--- config.mk ---
export PLATFORM = asap7
export DESIGN_NAME = seq_detector_prog_flat
export DESIGN_NICKNAME = d
export VERILOG_FILES = /design/src/rtl/seq_detector_prog_if.sv /design/src/rtl/seq_detector_prog.sv /design/src/flat_wrapper.sv
export SDC_FILE = /design/constraint.sdc
export NUM_CORES = 1
export LEC_CHECK = 0
export ABC_AREA = 1
export BUFFER_PORTS_ARGS = -buffer_cell BUFx2_ASAP7_75t_R
export CORE_ASPECT_RATIO = 2
export CORE_MARGIN = 1
export CORE_UTILIZATION = 25
export CORNER = TC
export DETAILED_ROUTE_END_ITERATION = 7
export PLACE_DENSITY_LB_ADDON = 0.15
export SLEW_MARGIN = 10
export SYNTH_ARGS = -nofsm -noshare
export SYNTH_HDL_FRONTEND = slang
export SYNTH_SLANG_ARGS = --single-unit
--- constraint.sdc ---
# times in ps, capacitances in fF
create_clock -name clk -period 305 [get_ports clk]
set_clock_uncertainty 20 [all_clocks]
set_input_delay 61 -clock clk [delete_from_list [all_inputs] [get_ports clk]]
set_output_delay 61 -clock clk [all_outputs]
set_load 3 [all_outputs]
--- src/rtl/seq_detector_prog_if.sv ---
// Serial-stream, configuration and status bundle for the
// programmable sequence detector.
interface seq_detector_prog_if #(
   parameter int MAX_LEN = 8,
   parameter int LEN_W   = 4,
   parameter int CNT_W   = 8
);
   logic               en;
   logic               w;
   logic               cfg_load;
   logic [MAX_LEN-1:0] pat;
   logic [LEN_W-1:0]   pat_len;
   logic               overlap;
   logic               clr_cnt;
   logic               z;
   logic [CNT_W-1:0]   match_count;
   logic               armed;

   modport master (
      output en, w, cfg_load,
      output pat, pat_len, overlap,
      output clr_cnt,
      input  z, match_count, armed
   );

   modport slave (
      input  en, w, cfg_load,
      input  pat, pat_len, overlap,
      input  clr_cnt,
      output z, match_count, armed
   );
endinterface

--- src/rtl/seq_detector_prog.sv ---
// Runtime-programmable serial pattern detector with
// overlap control, Moore/Mealy flag and saturating count.
module seq_detector_prog #(
   parameter int MAX_LEN = 8,
   parameter int LEN_W   = 4,
   parameter int CNT_W   = 8,
   parameter bit MEALY   = 1'b0
) (
   input logic clk,
   input logic reset,
   seq_detector_prog_if.slave bus
);
   localparam int FILL_W = $clog2(MAX_LEN + 1);
   localparam int CW =
      (LEN_W > FILL_W) ? LEN_W : FILL_W;
   localparam logic [FILL_W-1:0] FILL_MAX =
      FILL_W'(MAX_LEN);
   localparam logic [CNT_W-1:0] CNT_MAX = '1;

   // the oldest history bit is never compared, so
   // only MAX_LEN-1 bits are kept between samples
   logic [MAX_LEN-2:0] hist;
   logic [MAX_LEN-1:0] hist_nx;
   logic [MAX_LEN-1:0] pat_q;
   logic [MAX_LEN-1:0] mask;
   logic [FILL_W-1:0]  fill;
   logic [FILL_W-1:0]  fill_inc;
   logic [FILL_W-1:0]  fill_nx;
   logic [LEN_W-1:0]   len_q;
   logic [LEN_W-1:0]   len_in;
   logic               ovl_q;
   logic               hit;
   logic               sample;
   logic               armed_q;
   logic [CNT_W-1:0]   cnt;

   assign len_in =
      (32'(bus.pat_len) > MAX_LEN) ?
      LEN_W'(MAX_LEN) : bus.pat_len;

   always_comb begin
      mask = '0;
      for (int i = 0; i < MAX_LEN; i++)
         mask[i] = (i < int'(len_q));
   end

   assign sample  = bus.en & ~bus.cfg_load;
   assign hist_nx = {hist, bus.w};

   assign fill_inc =
      (fill == FILL_MAX) ? fill : fill + 1'b1;

   assign hit =
      (len_q != '0) &&
      (CW'(fill_inc) >= CW'(len_q)) &&
      (((hist_nx ^ pat_q) & mask) == '0);

   assign fill_nx =
      (hit && !ovl_q) ? '0 : fill_inc;

   always_ff @(posedge clk or posedge reset) begin
      if (reset) begin
         hist    <= '0;
         fill    <= '0;
         pat_q   <= '0;
         len_q   <= '0;
         ovl_q   <= 1'b0;
         armed_q <= 1'b0;
      end else if (bus.cfg_load) begin
         hist    <= '0;
         fill    <= '0;
         pat_q   <= bus.pat;
         len_q   <= len_in;
         ovl_q   <= bus.overlap;
         armed_q <= 1'b0;
      end else if (bus.en) begin
         hist    <= hist_nx[MAX_LEN-2:0];
         fill    <= fill_nx;
         armed_q <= (len_q != '0) &&
                    (CW'(fill_nx) >= CW'(len_q));
      end
   end

   always_ff @(posedge clk or posedge reset) begin
      if (reset)
         cnt <= '0;
      else if (bus.clr_cnt)
         cnt <= '0;
      else if (sample && hit && cnt != CNT_MAX)
         cnt <= cnt + 1'b1;
   end

   generate
      if (MEALY) begin : g_mealy
         assign bus.z = sample & hit;
      end else begin : g_moore
         logic z_q;
         always_ff @(posedge clk or posedge reset) begin
            if (reset)
               z_q <= 1'b0;
            else
               z_q <= sample & hit;
         end
         assign bus.z = z_q;
      end
   endgenerate

   assign bus.match_count = cnt;
   assign bus.armed       = armed_q;
endmodule

--- src/flat_wrapper.sv ---
// flat-port wrapper written by rule: the top's interface ports become plain ports
module seq_detector_prog_flat 
#(
   parameter int MAX_LEN = 8,
   parameter int LEN_W   = 4,
   parameter int CNT_W   = 8,
   parameter bit MEALY   = 1'b0
)
  (clk, reset, bus_en, bus_w, bus_cfg_load, bus_pat, bus_pat_len, bus_overlap, bus_clr_cnt, bus_z, bus_match_count, bus_armed);
  seq_detector_prog_if #(.MAX_LEN(MAX_LEN), .LEN_W(LEN_W), .CNT_W(CNT_W)) bus_i ();
  input logic clk;
  input logic reset;
  input wire logic [$bits(bus_i.en)-1:0] bus_en;
  input wire logic [$bits(bus_i.w)-1:0] bus_w;
  input wire logic [$bits(bus_i.cfg_load)-1:0] bus_cfg_load;
  input wire logic [$bits(bus_i.pat)-1:0] bus_pat;
  input wire logic [$bits(bus_i.pat_len)-1:0] bus_pat_len;
  input wire logic [$bits(bus_i.overlap)-1:0] bus_overlap;
  input wire logic [$bits(bus_i.clr_cnt)-1:0] bus_clr_cnt;
  output wire logic [$bits(bus_i.z)-1:0] bus_z;
  output wire logic [$bits(bus_i.match_count)-1:0] bus_match_count;
  output wire logic [$bits(bus_i.armed)-1:0] bus_armed;
  assign bus_i.en = bus_en;
  assign bus_i.w = bus_w;
  assign bus_i.cfg_load = bus_cfg_load;
  assign bus_i.pat = bus_pat;
  assign bus_i.pat_len = bus_pat_len;
  assign bus_i.overlap = bus_overlap;
  assign bus_i.clr_cnt = bus_clr_cnt;
  assign bus_z = bus_i.z;
  assign bus_match_count = bus_i.match_count;
  assign bus_armed = bus_i.armed;
  seq_detector_prog #(.MAX_LEN(MAX_LEN), .LEN_W(LEN_W), .CNT_W(CNT_W), .MEALY(MEALY)) u_core (.clk(clk), .reset(reset), .bus(bus_i));
endmodule
==> results.md, run 1 <==
- Post-route minimum period: 323.0 ps
- Ys async rst share: 1.000
- Latest clock arrival within the worst-skew pair: 55 ps
- DR WL M3: 347 µm
- H-Tree Depth: 2
- CTS tree: built
- Crit path DAT: 341 ps
- Core Box Area: 140.1 µm²
- Final WL: 651 µm
- Dpl ws: -18.71 ps
- Register bit total from synthesis: 34
- Via density: 4.754
- Main flop type after synthesis: DFFASRHQNx1
- Setup_tns: -161.8 ps
- Hold Path Class: input port to flip-flop
- Detail Route M4 WL: 28 µm
- Mapped Avg Cell Area: 0.1448 µm²
- Post-Synthesis Cells: 245
- Post-route core utilization: 0.3382
- DRT antenna net count: 0
- Simple-gate share of the synthesized area: 0.3242
- Critical path fanouts, max: 4
- GRT Overall Usage: 0.04436
- Post-synthesis compound-gate area fraction: 0.1717
- Clock-pin slew on the worst setup and hold paths: 22 ps
- XOR/XNOR Fraction of Synth Area: 0.05423
- Post-synthesis adder-cell area fraction: 0
- Num CTS Buffers: 5
- Final Hold Viols: 0
- Cell Area, Synth: 35.49 µm²
- First DRT Iteration DRCs: 8
- Longest Clk Path Bufs: 2
- Pleak: 34.70 nW
- Share of post-route cells with drive strength above 1: 0.4017
- Worst endpoint required time: 323 ps
- Power, Total: 0.3048 mW
- Starting Density: 0.2533
- Max-slew violations: 0
- Number of global-route vias before repair: 2426
- Final nets: 374
- Vias: 2282
- Die Width: 10.42 µm
- Crit Path Category: flip-flop to flip-flop
- Failing checks: negative setup slack
- Count leader, synth: INVx1
- Layout area overhead: 33.52%
- Syn. warnings: 1
- RSZ-0062 raised after global routing: yes
- # resized after CTS: 0
- Total of max-cap violations: 0
- Final Cycle Share: 1.059
- Wl on M2: 255 µm
- Final setup fails: 13
- Slew at the pin with the worst max-slew slack: 131.1 ps
- Total grt overflow: 0
- Rel. slew slack: 0.5904
- Peak VDD IR: 1.764 mV
- Status: complete, but fails checks
- Ranking of synthesized cells by area: DFFASRHQNx1, NOR2x1, NOR2x2
- Max layer used: M5
- Largest net degree at the start of global routing: 22
- Min setup slack post-route: -18.04 ps
- Max Freq: 3096 MHz
- Top cell type by total area after synthesis: DFFASRHQNx1
- Drt pass-1 iters: 3
- Die area: 196.5 µm²
- Std-Cell Rows: 62
- Dpl cell area: 45.77 µm²
- I/O pin cnt: 29
- Main combinational cell family by area after synthesis: simple AND/OR/NAND/NOR gates
- Global-route wire length before repair: 1123 µm
- DR WL/cell: 1.356 µm
- Final Instance Area: 47.39 µm²
- Post-synth top cells: INVx1, DFFASRHQNx1, NOR2x1
- DRC errors left: 0
- Hpwl dp: 542.2 µm
- Post-synthesis sequential area ratio: 0.3632
- Post-synth top area share: 0.3632
- Crit end category: flip-flop
- Port Buffer Count: 28
- Routability cong.: 0.5140
- Number of antenna diodes: 0
- Root Driver: BUFx4
- Distinct cells, synth: 29
- Type of origin of the critical path: flip-flop
- Die height: 18.85 µm
- Sink Count: 34
- Pwr dens: 6432 nW/µm²
-- cell families after synthesis --
logic type | Yosys count
and+or+nand+nor | 94
other | 1
xor gates and xnor gates | 12
AOI/OAI and AO/OA | 53
DFF | 34
buffers and inverters | 51
-- power by group --
part	switching, mW	leakage [nW]	internal (mW)	total (mW)
clock network	0.0454	1.31	0.0623	0.108
registers	0.00550	5.22	0.0912	0.0967
logic	0.0567	28.2	0.0436	0.100
total	0.108	34.7	0.197	0.305
-- metal layers --
| layer | track usage | vias up |
|---|---|---|
| M7 | 0 | - |
| M6 | 0 | 0 |
| M5 | 0.01475 | 0 |
| M4 | 0.01085 | 17 |
| M3 | 0.09289 | 66 |
| M2 | 0.09667 | 1251 |
| M1 | - | 948 |
-- registers in the layout, summed over array words and instances (netlist names) --
signal,count
u_core.bus.match_count,8
u_core.len_q,4
u_core.ovl_q,1
u_core.bus.armed,1
u_core.hist,7
u_core.fill,4
u_core.bus.z,1
u_core.pat_q,8
-- critical path: stages, from the launching register on --
cell	delay, ps
DFFASRHQNx1	81
NOR2x1	36
NOR2x2	21
NOR2x2	14
NOR2x2	16
NAND3x2	23
NOR3x2	23
NAND2x2	23
NAND2x2	17
INVx2	9
AO21x2	19
-- worst paths after layout --
check | startpoint | to | slack (ps) | cells past startpoint
worst max-delay path | u_core.len_q[1] | u_core.fill[1] | -18 | 10
worst min-delay path | bus_pat[5] | u_core.pat_q[5] | 3 | 2
worst max register to register | u_core.len_q[1] | u_core.fill[1] | -18 | 10
worst min register to register | u_core.hist[6] | u_core.hist[6] | 43 | 1
max in group asynchronous | reset | u_core.len_q[3] | 175 | 3
min in group asynchronous | reset | u_core.bus.match_count[4] | 12 | 2
-- cell type report --
| type | instances | area [µm²] |
|---|---|---|
| well taps | 124 | 3.616 |
| flip-flops and latches | 34 | 12.89 |
| repair buffers | 79 | 6.823 |
| tie cells | 34 | 1.487 |
| multi-input cells | 159 | 19.58 |
| clock buffers | 8 | 1.035 |
| fillers | 718 | 92.73 |
| inverters | 42 | 1.954 |
-- layout by cell type, fill, tap and decap left out, types with 3 or more instances in the layout --
cell / count
AO22x1: 8
BUFx6f: 6
XNOR2x2: 3
AND3x1: 7
OA21x2: 3
INVx1: 35
BUFx8: 3
INVx2: 6
NOR2x2: 13
NOR2x1: 30
OAI21x1: 16
NAND3x1: 7
OAI22x1: 5
AOI21x1: 10
NAND2x2: 9
AO21x1: 10
DFFASRHQNx1: 34
NAND3x2: 3
BUFx2: 30
TIEHIx1: 34
NAND2x1: 17
XOR2x2: 9
BUFx4: 5
BUFx3: 43
NOR3x2: 4
-- through the flow --
stage	instances	hold WS, ps
2_1_floorplan	278	39.85
3_3_place_gp	465	43.47
3_5_place_dp	465	44.00
4_1_cts	476	0.8515
5_1_grt	480	0.1508
6_report	480	2.907
-- repair_timing --
action,CTS,global route
cloned,0,0
setup endpoints to repair,13,13
pin swaps,14,13
endpoints found under the hold margin,0,2
setup buffers,3,2
hold buffers,0,2
Note: power is estimated with default switching activity, not from simulation.
==> inputs of run 2 (changes only) <==
Settings changed: SKIP_LAST_GASP set to 1.
==> results.md, run 2 (synthesized netlist as in run 1, its figures left out) <==
- Status: complete, but fails checks
- Failing checks: negative setup slack
- Clock-pin slew on the worst setup and hold paths: 22 ps (about the same)
- Crit Path Category: flip-flop to flip-flop
- Drt pass-1 iters: 2 (-1)
- Total of max-cap violations: 0 (unchanged)
- DRT antenna net count: 0 (unchanged)
- Number of global-route vias before repair: 2426 (unchanged)
- Post-route core utilization: 0.3382 (unchanged)
- Slew at the pin with the worst max-slew slack: 131.2 ps (+0.1185 ps)
- Critical path fanouts, max: 4 (unchanged)
- Post-route minimum period: 323.4 ps (+0.4042 ps)
- Global-route wire length before repair: 1123 µm (unchanged)
- Setup_tns: -162.9 ps (-1.007 ps)
- Latest clock arrival within the worst-skew pair: 55 ps (about the same)
- Peak VDD IR: 1.766 mV (about the same)
- Inst Count DP: 465 (unchanged)
- RSZ-0062 raised after global routing: yes
- Final nets: 374 (unchanged)
- Max Freq: 3092 MHz (-0.12%)
- Critical path's largest stage delay: 81 ps (about the same)
- Dpl ws: -18.71 ps (unchanged)
- Final WL: 654 µm (+0.46%)
- Final Cycle Share: 1.060 (+0.001325)
- Port Buffer Count: 28 (unchanged)
- GRT Overall Usage: 0.04436 (unchanged)
- Storage element area: 12.89 µm² (unchanged)
- Share of post-route cells with drive strength above 1: 0.4017 (unchanged)
- Min setup slack post-route: -18.44 ps (-0.4042 ps)
- Hold Path Class: input port to flip-flop
- Max-slew violations: 0 (unchanged)
- Crit end category: flip-flop
- Std-Cell Rows: 62 (unchanged)
- Type of origin of the critical path: flip-flop
- Critical-path cell list: NOR2x1 > NOR2x2 > NOR2x2 > NOR2x2 > NAND3x2 > NOR3x2 > NAND2x2 > NAND2x2 > INVx2 > AO21x2
- Multi-input logic area: 19.58 µm² (unchanged)
- Via density: 4.773 (+0.39%)
- Core Box Area: 140.1 µm² (unchanged)
- Commonest non-fill, non-tap cell in the layout: BUFx3
- Layout area overhead: 33.52% (unchanged)
- DRC errors left: 0 (unchanged)
- Vias: 2291 (+0.39%)
- Commonest cells after routing, fill and taps aside: BUFx3, INVx1, DFFASRHQNx1, TIEHIx1
- Pleak: 34.70 nW (about the same)
- Slowest-stage cell, CP: DFFASRHQNx1
- Number of antenna diodes: 0 (unchanged)
- Die height: 18.85 µm (unchanged)
- Die Width: 10.42 µm (unchanged)
- Sink Count: 34 (unchanged)
- Final Hold Viols: 0 (unchanged)
- Longest Clk Path Bufs: 2 (unchanged)
- CTS tree: built
- DR WL/cell: 1.363 µm (+0.46%)
- Die area: 196.5 µm² (unchanged)
- # fillers: 718 (unchanged)
- Worst endpoint required time: 323 ps (about the same)
- Root Driver: BUFx4
- # resized after CTS: 0 (unchanged)
- Starting Density: 0.2533 (unchanged)
- Fin cells: 480 (unchanged)
- Rel. slew slack: 0.5900 (about the same)
- Cell mode on critical path: NOR2x2
- Pwr dens: 6433 nW/µm² (about the same)
- Final setup fails: 13 (unchanged)
- Hpwl dp: 542.2 µm (unchanged)
- Routability cong.: 0.5140 (unchanged)
- Num CTS Buffers: 5 (unchanged)
- Crit path DAT: 341 ps (about the same)
- Largest net degree at the start of global routing: 22 (unchanged)
- Total grt overflow: 0 (unchanged)
- First DRT Iteration DRCs: 13 (+5)
- I/O pin cnt: 29 (unchanged)
- H-Tree Depth: 2 (unchanged)
run 2: through the flow:
stage                     area (µm²)  hold slack (ps)  total power [mW]
final                          47.39            3.044            0.3048
after global routing           47.39           0.1508            0.3190
after CTS                      47.06           0.8515            0.3082
after detailed placement       45.77            44.00            0.1989
after global placement         45.77            43.47            0.1988
after floorplan                36.99            39.85            0.1747
run 2: routing by layer:
| layer | up-vias | GRT usage | routed length [µm] |
|---|---|---|---|
| M6 | 0 | 0 | 0 |
| M4 | 17 | 0.01085 | 28 |
| M5 | 0 | 0.01475 | 19 |
| M3 | 60 | 0.09289 | 349 |
| M2 | 1266 | 0.09667 | 256 |
| M1 | 948 | - | - |
| M7 | - | 0 | 0 |
run 2: repair_timing:
action,4_1_cts,5_1_grt
hold endpoints to repair,0,2
setup buffers,3,2
setup endpoints to repair,13,13
pin swaps,14,11
hold buffers,0,2
run 2: where the power goes:
part / switching [mW] / leakage, nW / internal, mW
Clock: 0.0453 / 1.31 / 0.0623
Sequential: 0.00549 / 5.22 / 0.0912
Combinational: 0.0569 / 28.2 / 0.0436
Total: 0.108 / 34.7 / 0.197
run 2: final cells by class:
type,instances,area share
Clock buffer,8,0.02185
Sequential cell,34,0.2720
Tie cell,34,0.03138
Inverter,42,0.04123
Multi-Input combinational cell,159,0.4132
Tap cell,124,0.07631
Timing Repair Buffer,79,0.1440
run 2: path summary, 6_finish.rpt:
check | startpoint | end | slack [ps] | cells past startpoint
max in group asynchronous | reset | u_core.hist[0] | 175 | 3
hold / removal | bus_pat[5] | u_core.pat_q[5] | 3 | 2
setup / recovery | u_core.len_q[1] | u_core.fill[1] | -18 | 10
hold reg to reg | u_core.hist[6] | u_core.hist[6] | 43 | 1
setup reg to reg | u_core.len_q[1] | u_core.fill[1] | -18 | 10
min in group asynchronous | reset | u_core.bus.match_count[4] | 12 | 2
run 2: critical path: cells and delay by family, from the launching register on:
kind	cells	cell delay, ps
AND/OR/NAND/NOR	8	174
buffers and inverters	1	10
flip-flops	1	81
AO/OA/AOI/OAI	1	19
==> inputs of run 3 (changes only) <==
--- a/config.mk
+++ b/config.mk
@@ -12,4 +12,5 @@
 export CORE_UTILIZATION = 25
 export CORNER = TC
+export CTS_CLUSTER_DIAMETER = 10
 export DETAILED_ROUTE_END_ITERATION = 7
 export PLACE_DENSITY_LB_ADDON = 0.15
==> constraint.sdc (replaced) <==
# times in ps, capacitances in fF
create_clock -name clk -period 280 [get_ports clk]
set_clock_uncertainty 20 [all_clocks]
set_input_delay 56 -clock clk [delete_from_list [all_inputs] [get_ports clk]]
set_output_delay 56 -clock clk [all_outputs]
set_load 0.5 [all_outputs]
==> results.md, run 3 (synthesized netlist as in run 1, its figures left out) <==
- Critical R2R Launch: u_core.len_q[0]
- Std-Cell Rows: 62 (unchanged)
- Drt pass-1 iters: 2 (unchanged)
- Clock-pin slew on the worst setup and hold paths: 22 ps (about the same)
- Number of global-route vias before repair: 2452 (+1.1%)
- M3 Use GR: 0.1018 (+0.008926)
- GR M4 Demand/Resource: 0.01167 (+0.0008190)
- Sink Count: 34 (unchanged)
- Routability cong.: 0.5277 (+2.7%)
- Via density: 4.771 (about the same)
- Vias: 2371 (+3.5%)
- Commonest cells after routing, fill and taps aside: BUFx3, BUFx2, INVx1
- GRT Overall Usage: 0.04595 (+0.001589)
- Longest Clk Path Bufs: 2 (unchanged)
- Die area: 196.5 µm² (unchanged)
- Min setup slack post-route: -43.48 ps (-25.04 ps)
- Worst endpoint required time: 300 ps (-23 ps)
- Power, Total: 0.3317 mW (+8.8%)
- Hold Crit Depth: 2 (unchanged)
- H-Tree Depth: 2 (unchanged)
- Layout area overhead: 37.30%
- Total grt overflow: 0 (unchanged)
- Rel. slew slack: 0.6456 (+0.05564)
- Fin cells: 497 (+3.5%)
- Pleak: 36.86 nW (+6.2%)
- First DRT Iteration DRCs: 45 (+32)
- Final Hold Viols: 0 (unchanged)
- FF-to-FF path depth: 11 (+1)
- Failing checks: negative setup slack
- Commonest non-fill, non-tap cell in the layout: BUFx3
- Die height: 18.85 µm (unchanged)
- Dpl ws: -43.68 ps (-24.97 ps)
- Share of post-route cells with drive strength above 1: 0.4290 (+0.02727)
- Global-route wire length before repair: 1162 µm (+3.5%)
- Crit path DAT: 343 ps (+2 ps)
- Port Buffer Count: 28 (unchanged)
- Max-slew violations: 0 (unchanged)
- Post-route core utilization: 0.3478 (+0.009574)
- Worst r2r dst: u_core.fill[1]
- Hold wc startpoint: bus_w
- Final setup fails: 14 (+1)
- RSZ-0062 raised after global routing: yes
- Inst Count DP: 474 (+1.9%)
- Critical path fanouts, max: 4 (unchanged)
- Hold path endpoint: u_core.hist[0]
- DR WL/cell: 1.386 µm (+1.7%)
- Reg2Reg Setup Slack: -43 ps (-25 ps)
- Largest net degree at the start of global routing: 35 (+59%)
- Crit end category: flip-flop
- Crit path from: u_core.len_q[0]
- Setup_tns: -497.5 ps (-334.6 ps)
- Hpwl dp: 555.7 µm (+2.5%)
- Pwr dens: 6806 nW/µm² (+5.8%)
- Hold Path Class: input port to flip-flop
- Starting Density: 0.2533 (unchanged)
- Root Driver: BUFx4
- DRT antenna net count: 0 (unchanged)
- Num CTS Buffers: 5 (unchanged)
- Final nets: 391 (+4.5%)
- Die Width: 10.42 µm (unchanged)
- Total of max-cap violations: 0 (unchanged)
- Final Instance Area: 48.73 µm² (+2.8%)
- Final Cycle Share: 1.155 (+0.09483)
- Core Box Area: 140.1 µm² (unchanged)
- CTS tree: built
- DRC errors left: 0 (unchanged)
- Slew at the pin with the worst max-slew slack: 113.4 ps (-17.80 ps)
- M2 usage: 0.09349 (-0.003179)
- Crit Path Category: flip-flop to flip-flop
- Dpl cell area: 46.50 µm² (+1.6%)
- Peak VDD IR: 2.386 mV (+35%)
- # resized after CTS: 0 (unchanged)
- Status: complete, but fails checks
- Hold slack: 3.906 ps (+0.8619 ps)
- Latest clock arrival within the worst-skew pair: 57 ps (about the same)
- Number of antenna diodes: 0 (unchanged)
- I/O pin cnt: 29 (unchanged)
- Max Freq: 3091 MHz (about the same)
- Post-route minimum period: 323.5 ps (+0.04150 ps)
- Final WL: 689 µm (+5.4%)
- Type of origin of the critical path: flip-flop
- Most Crowded Layer GR: M3
## run 3: changes by cell type in the layout (fill, tap and decap cells not counted), moves of 2 or more
cell and change:
BUFx6f +2, BUFx2 +10, BUFx3 +5, BUFx8 -2
## run 3: final cells by class
cell class                 count  area [µm²]
multi-input combinational    159       19.52
clock inverter                 1     0.08748
fill                         708       91.39
tap                          124       3.616
clock buffer                   7      0.8894
sequential                    34       12.89
inverter                      42       1.954
timing repair buffer          96       8.281
tie                           34       1.487
## run 3: worst max-delay path by stage
stage | endpoint | slack, ps | depth (start not counted)
final | u_core.fill[1] | -43 | 11
after global routing | u_core.fill[1] | -53 | 11
after CTS | u_core.bus.match_count[1] | -44 | 10
after detailed placement | u_core.bus.match_count[3] | -44 | 9
after global placement | u_core.bus.match_count[5] | -43 | 9
after floorplan | u_core.fill[1] | -42 | 11
## run 3: timing repair
action | 4_1_cts | 5_1_grt
endpoints found under the hold margin | 12 | 0
hold buffers | 12 | 0
setup endpoints to repair | 13 | 13
setup buffers | 2 | 1
pin swaps | 11 | 11
cloned | 0 | 0
## run 3: power by group
group          internal (mW)  switching (mW)
combinational         0.0491          0.0631
sequential            0.0993         0.00545
clock                 0.0608          0.0539
## run 3: per-layer routing
layer  routed length [µm]  part of all wire
M2                    263              0.38
M3                    379              0.55
M4                     26             0.038
M5                     20             0.029
M6                      0                 0
M7                      0                 0
## run 3: worst max-delay path, stage by stage (launching register included)
cell,delay [ps]
DFFASRHQNx1,79
NAND2x2,28
BUFx6f,22
OAI21x1,10
NAND2x1,15
OAI21x1,12
NAND2x1,22
NOR3x2,27
NAND2x2,24
NAND2x2,17
INVx2,9
AO21x2,19
